## src/rtl/seq_divider_pkg.sv

```systemverilog
// Shared constants for the sequential restoring divider: state encoding,
// default operand width and the divide-by-zero quotient fill.
package seq_divider_pkg;

    localparam int DEFAULT_WIDTH = 8;

    typedef logic [1:0] state_t;

    localparam state_t IDLE = 2'd0;
    localparam state_t RUN  = 2'd1;
    localparam state_t DONE = 2'd2;

    // Every quotient bit is set when the divisor is zero.
    localparam logic DIV0_QUOT_BIT = 1'b1;

endpackage

```

## src/rtl/seq_divider_div_step.sv

```systemverilog
// One restoring-division iteration: shift the next dividend bit into the
// partial remainder and attempt to subtract the divisor.
module div_step
    import seq_divider_pkg::*;
#(
    parameter int WIDTH = DEFAULT_WIDTH
) (
    input  logic [WIDTH-1:0] rem,
    input  logic             dvd_msb,
    input  logic [WIDTH-1:0] divisor,
    output logic [WIDTH-1:0] next_rem,
    output logic             q_bit
);

    logic [WIDTH:0] shifted;
    logic [WIDTH:0] trial;

    assign shifted = {rem, dvd_msb};
    assign trial   = shifted - {1'b0, divisor};

    // rem < divisor on entry, so the top bit of the WIDTH+1 trial is a true borrow.
    assign q_bit    = ~trial[WIDTH];
    assign next_rem = q_bit ? trial[WIDTH-1:0] : shifted[WIDTH-1:0];

endmodule

```

## src/rtl/seq_divider.sv

```systemverilog
// Sequential restoring divider, one quotient bit per clock, start/busy/done handshake.
// Build option: define SIGNED_DIV_EN to honour signed_op (two's-complement operands).
//
// state | meaning
// IDLE  | waiting for start; results and div_by_zero hold
// RUN   | one shift-subtract step per edge, WIDTH steps in total
// DONE  | done pulse, results valid, busy still high
module seq_divider
    import seq_divider_pkg::*;
#(
    parameter int WIDTH = DEFAULT_WIDTH,
    parameter int CNT_W = $clog2(WIDTH) + 1
) (
    input  logic             clk,
    input  logic             rst_n,
    input  logic             start,
    input  logic [WIDTH-1:0] dividend,
    input  logic [WIDTH-1:0] divisor,
    input  logic             signed_op,
    output logic             busy,
    output logic             done,
    output logic [WIDTH-1:0] quotient,
    output logic [WIDTH-1:0] remainder,
    output logic             div_by_zero
);

    state_t           state_q;
    logic [WIDTH-1:0] rem_q;
    logic [WIDTH-1:0] dvd_q;
    logic [WIDTH-1:0] dsr_q;
    logic [CNT_W-1:0] cnt_q;

    logic [WIDTH-1:0] dvd_mag;
    logic [WIDTH-1:0] dsr_mag;
    logic [WIDTH-1:0] next_rem;
    logic             q_bit;
    logic [WIDTH-1:0] quo_raw;
    logic [WIDTH-1:0] quo_fix;
    logic [WIDTH-1:0] rem_fix;

`ifdef SIGNED_DIV_EN
    logic neg_quo_q;
    logic neg_rem_q;
    logic sgn_dvd;
    logic sgn_dsr;

    assign sgn_dvd = signed_op & dividend[WIDTH-1];
    assign sgn_dsr = signed_op & divisor[WIDTH-1];
    assign dvd_mag = sgn_dvd ? -dividend : dividend;
    assign dsr_mag = sgn_dsr ? -divisor  : divisor;
`else
    logic unused_signed_op;

    assign unused_signed_op = signed_op;
    assign dvd_mag          = dividend;
    assign dsr_mag          = divisor;
`endif

    div_step #(
        .WIDTH (WIDTH)
    ) u_div_step (
        .rem      (rem_q),
        .dvd_msb  (dvd_q[WIDTH-1]),
        .divisor  (dsr_q),
        .next_rem (next_rem),
        .q_bit    (q_bit)
    );

    assign quo_raw = {dvd_q[WIDTH-2:0], q_bit};

`ifdef SIGNED_DIV_EN
    // Sign correction is folded into result registration so latency is unchanged.
    assign quo_fix = neg_quo_q ? -quo_raw  : quo_raw;
    assign rem_fix = neg_rem_q ? -next_rem : next_rem;
`else
    assign quo_fix = quo_raw;
    assign rem_fix = next_rem;
`endif

    always_ff @(posedge clk or negedge rst_n) begin
        if (!rst_n) begin
            state_q     <= IDLE;
            rem_q       <= '0;
            dvd_q       <= '0;
            dsr_q       <= '0;
            cnt_q       <= '0;
            busy        <= 1'b0;
            done        <= 1'b0;
            quotient    <= '0;
            remainder   <= '0;
            div_by_zero <= 1'b0;
`ifdef SIGNED_DIV_EN
            neg_quo_q   <= 1'b0;
            neg_rem_q   <= 1'b0;
`endif
        end else begin
            done <= 1'b0;
            case (state_q)
                IDLE: begin
                    if (start) begin
                        busy        <= 1'b1;
                        div_by_zero <= 1'b0;
                        if (divisor == '0) begin
                            state_q     <= DONE;
                            done        <= 1'b1;
                            quotient    <= {WIDTH{DIV0_QUOT_BIT}};
                            remainder   <= dividend;
                            div_by_zero <= 1'b1;
                        end else begin
                            state_q <= RUN;
                            rem_q   <= '0;
                            dvd_q   <= dvd_mag;
                            dsr_q   <= dsr_mag;
                            cnt_q   <= '0;
`ifdef SIGNED_DIV_EN
                            neg_quo_q <= sgn_dvd ^ sgn_dsr;
                            neg_rem_q <= sgn_dvd;
`endif
                        end
                    end
                end
                RUN: begin
                    rem_q <= next_rem;
                    dvd_q <= quo_raw;
                    cnt_q <= cnt_q + CNT_W'(1);
                    if (cnt_q == CNT_W'(WIDTH - 1)) begin
                        quotient  <= quo_fix;
                        remainder <= rem_fix;
                        done      <= 1'b1;
                        state_q   <= DONE;
                    end
                end
                DONE: begin
                    busy    <= 1'b0;
                    state_q <= IDLE;
                end
                default: begin
                    busy    <= 1'b0;
                    state_q <= IDLE;
                end
            endcase
        end
    end

endmodule

```

## config.mk

```make
export PLATFORM = asap7
export DESIGN_NAME = seq_divider
export DESIGN_NICKNAME = d
export VERILOG_FILES = /design/src/rtl/seq_divider_pkg.sv /design/src/rtl/seq_divider_div_step.sv /design/src/rtl/seq_divider.sv
export SDC_FILE = /design/constraint.sdc
export NUM_CORES = 1
export LEC_CHECK = 0
export BUFFER_PORTS_ARGS = -buffer_cell BUFx2_ASAP7_75t_R
export CORE_MARGIN = 1.5
export CORE_UTILIZATION = 52
export CORNER = TC
export CTS_BUF_LIST = BUFx8_ASAP7_75t_R BUFx16f_ASAP7_75t_R
export CTS_CLUSTER_SIZE = 25
export DETAILED_ROUTE_END_ITERATION = 8
export GPL_TIMING_DRIVEN = 1
export PLACE_DENSITY = 0.75
export SETUP_SLACK_MARGIN = 50.0
export SLEW_MARGIN = 10
export SYNTH_ARGS = -nofsm -noshare
export SYNTH_HDL_FRONTEND = slang
export SYNTH_SLANG_ARGS = --single-unit
```

## constraint.sdc

```tcl
# times in ps, capacitances in fF
create_clock -name clk -period 380 [get_ports clk]
set_input_delay 38 -clock clk [delete_from_list [all_inputs] [get_ports clk]]
set_output_delay 38 -clock clk [all_outputs]
set_load 2 [all_outputs]
```

# Word-level counts from Yosys, hierarchy flattened
# Index checks and enable logic that the tools add are counted.
[totals]
register_bits = 49
latchBits = 0
ram_bits = 0
romBits = 0
input_bits = 20
elab_cells = 58
n_memories = 0
[op_classes]
addsub = 2
mul = 0
div_mod_pow = 0
n_lt_le_gt_ge = 0
n_eq_ne = 6
n_shift = 0
mux = 28
n_bitwise = 3
reduce_logical = 9
[op_table]
columns = ["op", "n"]
rows = [
  ["$mux W8", 11],
  ["$pmux W8 S2", 4],
  ["$sub A9 B8 Y9", 1],
  ["$logic_not A8 Y1", 1],
  ["$mux W4", 2],
  ["$ne A2 B2 Y1 const B", 4],
  ["$pmux W4 S2", 1],
  ["$mux W2", 3],
  ["$reduce_and A2 Y1", 3],
  ["$reduce_and A3 Y1", 2],
  ["$add A4 B1 Y4 const B", 1],
  ["$eq A4 B3 Y1 const B", 1],
  ["$mux W1", 4],
  ["$pmux W1 S2", 2],
  ["$pmux W2 S2", 1],
  ["$reduce_and A4 Y1", 1],
  ["$not A1 Y1", 3],
  ["$eq A2 B1 Y1 const B", 1],
  ["$logic_not A2 Y1", 1],
  ["$reduce_bool A2 Y1", 1],
]

# Depth between registers and ports, before layout
[depth]
word_depth = 4
depth_mapped = 11
mapped_depth_nobuf = 10

# Hierarchy
# From an unflattened synthesis, not the netlist that was laid out.
[unflattened]
cells_unflattened = 305
area_unflattened_um2 = 42.894
[modules_own_cells]
columns = ["module", "n_inst", "cells_each", "area_each_um2"]
rows = [
  ["seq_divider", 1, 233, 35.065],
  ["div_step", 1, 72, 7.829],
]

# Least setup slack after synthesis
# No wires, ideal clock.
[synth_path]
path_kind = "flip-flop to flip-flop"
startpoint = "register dsr_q[0]"
endpoint = "register remainder[3]"
arrival_ps = 356.1
t_required_ps = 361.0
slack_ps = 4.9
stages_incl_launch_ff = 12
path_cell_list = "DFFASRHQNx1 -> INVx1 -> AND2x2 -> FAx1 -> INVx1 -> MAJx2 -> AO211x2 -> AOI21x1 -> XNOR2x1 -> BUFx6f -> AND3x1 -> OA31x2"
[synth_via]
elab_chain_len = 4
[synth_lines]
columns = ["element", "line_no", "rtl"]
rows = [
  ["from (decl)", "seq_divider.sv:30", "logic [WIDTH-1:0] dsr_q;"],
  ["from (signal assigned)", "seq_divider.sv:113", "dsr_q <= dsr_mag;"],
  ["$sub A9 B8 Y9", "seq_divider_div_step.sv:19", "assign trial = shifted - {1'b0, divisor};"],
  ["$mux W8", "seq_divider_div_step.sv:23", "assign next_rem = q_bit ? trial[WIDTH-1:0] : shifted[WIDTH-1:0];"],
  ["$mux W8", "seq_divider.sv:126", "if (cnt_q == CNT_W'(WIDTH - 1)) begin"],
  ["$pmux W8 S2", "seq_divider.sv:98", "case (state_q)"],
  ["to (signal assigned)", "seq_divider.sv:107", "remainder <= dividend;"],
  ["to (signal assigned)", "seq_divider.sv:128", "remainder <= rem_fix;"],
  ["to (decl)", "seq_divider.sv:23", "output logic [WIDTH-1:0] remainder,"],
]
# No other way between the ends. The select of a mux whose other input is x is not followed.
# A chain may end at the register's enable or synchronous reset.

# Final worst setup path
[layout_path]
startpoint = "register dsr_q[0]"
endpoint = "register remainder[5]"
# Same word-level chain as after synthesis.

==> impl_metrics.yaml <==
cts:
  numClockSinks: 49
  cts_tree: "built"
  cts.path.max_buffers: 2
  cts_made_buffers: 5
  cts-root-buf: "BUFx8"
  htree_levels: 2
  hold_buffers: 0
  worstSkewPairLatency_ps: 50
  clkSlewWorstSetupHoldPaths_ps: 18
cells_and_area:
  n_antenna_cell: 0
  multiInputGateArea_um2: 21.83
  n_fill_cell: 453
  layout.nets: 420
  area_growth_pct: 18.64
  seqCellArea_um2: 18.57
  layout-drive-gt1-share: 0.3375
route:
  viasPerCell: 6.648
  vias: 3098
  ant_nets: 0
  drc: 0
  drtIter0Drc: 80
  wirelength_um: 820
  wire_per_inst_um: 1.760
  dr.pass1.iters: 4
timing:
  worstMarginPinSlew_ps: 215.5
  min_period_ps: 357.8
  relSlewSlack: 0.3266
  hold_ws_ps: 13.02
  grt_setup_unrepaired: "true"
  timing.fmax_mhz: 2795
  setup_violations: 0
  skew_ps: 3.014
  maxSlewViolCount: 0
  finalSetupTns_ps: 0
  hold_violations: 0
  fin_crit_sh: 0.9416
power:
  seqPwrFrac: 0.281
  powerDensity_nw_per_um2: 22260
  p_leak_nw: 34.31
  p_int_uw: 678.2
  p_sw_frac: 0.4136
  ir_drop_v: 0.006043
  p_clk_frac: 0.088
  pwr-share-comb: 0.631
  p_switching_uw: 478.4
yosys:
  syn-cell-area_um2: 43.80
  synth-adder-area-share: 0.01065
  ys_ff_latch: 49
  seq_area_frac_synth: 0.4241
  synth.avg_cell_area_um2: 0.1455
  postSynthCellCount: 301
  synth_xor_area_frac: 0.04827
  yosys.area_share.simple: 0.1897
  synth-compound-area-share: 0.2393
  synth_comb_area_leader: "compound AO/OA/AOI/OAI gates"
  synth_cell_types: 40
  yosys_warnings: 1
die:
  die_y_um: 12.18
  io_pins: 39
  num_rows: 33
  initial_utilization: 0.5386
  die_x_um: 12.18
  core_um2: 81.31
  die_area_um2: 148.3
critical_path:
  path_delay_family: "compound AO/OA/AOI/OAI gates"
  slowest_delay_ps: 64
  cp_max_fo: 8
  start_kind: "flip-flop"
  crit_path_end_kind: "flip-flop"
  path_class: "flip-flop to flip-flop"
  worst_ep_arrival_time_ps: 390
  crit_chain: "INVx2 > AND2x4 > FAx1 > INVx1 > MAJx2 > AO211x2 > AOI21x1 > XNOR2x2 > AND3x1 > OA31x2"
  crit_buf_inv: 2
  slowest_stage: "DFFASRHQNx1"
  required_ps: 412
global_route:
  grt.overflow.total: 0
  grt_pass1_vias: 2872
  grt_pass1_wl_um: 1335
  track_usage: 0.06763
  grt_max_degree: 50
hold_path:
  hp-class: "input pin to flip-flop"
placed_design:
  hpwl_um: 594.3
  gp_congestion: 0.5453
  io_buffers: 37
run_status:
  outcome: "complete, no violations"
flow_run:
  maxCapViolCount: 0
## cell usage in the layout (no fill, tap or decap), types with 2 or more instances in the layout
cell type     n
DFFASRHQNx1  49
TIEHIx1      49
INVx1        37
BUFx2        37
NAND2x1      30
AO21x1       21
AOI21x1      20
BUFx3        19
AND2x2       18
AND3x1       15
OR3x1        10
OA211x2      10
XNOR2x2       9
OA21x2        8
INVx2         5
AO32x1        5
NOR2x1        5
BUFx8         5
AO221x1       4
OA31x2        4
AO22x1        3
AND5x1        3
OR3x2         3
XOR2x2        3
OAI21x1       3
AND2x4        2
OR4x1         2
MAJx2         2
XNOR2x1       2
AO211x2       2
AOI22x1       2
AND3x4        2
OA22x2        2
## synthesized netlist by cell type, drive strengths merged
cell type | n | area [um^2]
AND2 | 20 | 1.808
OR4 | 2 | 0.2041
AO21 | 21 | 1.837
AO22 | 4 | 0.5395
OAI21 | 3 | 0.3499
FA | 1 | 0.2041
DFFASRHQN | 49 | 18.57
NOR2 | 5 | 0.4374
AO32 | 5 | 0.5832
OR3 | 13 | 1.181
AO211 | 2 | 0.4666
OAI22 | 1 | 0.1458
OA31 | 4 | 0.8748
AO221 | 4 | 0.5832
OA211 | 10 | 1.166
NAND2 | 30 | 2.624
AND4 | 1 | 0.1021
XOR2 | 3 | 0.4811
TIEHI | 1 | 0.04374
XNOR2 | 10 | 1.633
OA22 | 2 | 0.2916
AND3 | 17 | 1.487
AOI22 | 2 | 0.2916
OR5 | 1 | 0.1166
BUF | 15 | 1.925
INV | 41 | 1.881
AOI21 | 20 | 2.333
AOI221 | 1 | 0.2041
OA21 | 8 | 0.8165
AND5 | 3 | 0.3499
MAJ | 2 | 0.2624
## through the flow
stage | area (um^2) | std cells | setup WS [ps] | total power [mW] | util
2_1_floorplan | 45.91 | 349 | 10.33 | 0.9153 | -
3_3_place_gp | 49.31 | 445 | 11.26 | 0.9779 | 0.6064
3_5_place_dp | 49.31 | 445 | 6.501 | 0.9877 | 0.6064
4_1_cts | 51.38 | 462 | 28.12 | 1.137 | 0.6319
5_1_grt | 51.96 | 466 | 8.583 | 1.202 | 0.6391
6_report | 51.96 | 466 | 22.19 | 1.157 | 0.6391
## layout make-up
| cell class | count | area share |
|---|---|---|
| inverter | 41 | 0.03648 |
| sequential | 49 | 0.3575 |
| tie | 49 | 0.04125 |
| clock inverter | 3 | 0.004209 |
| multi-input combinational | 196 | 0.4200 |
| tap | 66 | 0.03704 |
| clock buffer | 5 | 0.01684 |
| timing repair buffer | 57 | 0.08670 |
## power groups by stage
stage          Clock, mW  Sequential, mW  Combinational, mW
3_5_place_dp           0           0.330              0.658
2_1_floorplan          0           0.318              0.597
3_3_place_gp           0           0.328              0.650
5_1_grt            0.108           0.331              0.763
6_report           0.102           0.325              0.730
4_1_cts            0.103           0.325              0.709
## what timing repair did
action / CTS / global route
pin swaps: 8 / 4
setup buffers: 8 / 4
hold endpoints to repair: 0 / 0
gates resized for setup: 3 / 2
gates cloned: 1 / 0
endpoints found under the setup margin: 18 / 18
## state kept, by name, indices dropped and copies added, names as in the netlist
signal,count
quotient,8
dvd_q,8
state_q,2
rem_q,8
div_by_zero,1
busy,1
remainder,8
cnt_q,4
dsr_q,8
done,1
## logic make-up after synthesis
kind of cell    after synthesis
other cells                   1
flops                        49
simple gates                 92
compound gates               87
fa+ha+maj                     3
xor+xnor                     13
buf+inv                      56
## worst paths after layout
| check | start | to | slack, ps | depth (start not counted) |
|---|---|---|---|---|
| setup reg to reg | dsr_q[0]$_DFFE_PN0P_ | remainder[5]$_DFFE_PN0P_ | 22 | 10 |
| setup / recovery | dsr_q[0]$_DFFE_PN0P_ | remainder[5]$_DFFE_PN0P_ | 22 | 10 |
| max in group asynchronous | rst_n | rem_q[7]$_DFFE_PN0P_ | 309 | 1 |
| min in group asynchronous | rst_n | cnt_q[2]$_DFFE_PN0P_ | 29 | 1 |
| hold reg to reg | quotient[7]$_DFFE_PN0P_ | quotient[7]$_DFFE_PN0P_ | 57 | 1 |
| hold / removal | divisor[3] | dsr_q[3]$_DFFE_PN0P_ | 13 | 2 |
## per-layer routing
metal  vias to the layer above  GRT usage  wire [um]
M2                        1712     0.1501        290
M3                         192     0.1400        419
M4                          25    0.01995         83
M7                           -          0          0
M6                           0          0          0
M5                           0    0.01889         26
M1                        1169          -          -
(Power assumes the default switching activity.)
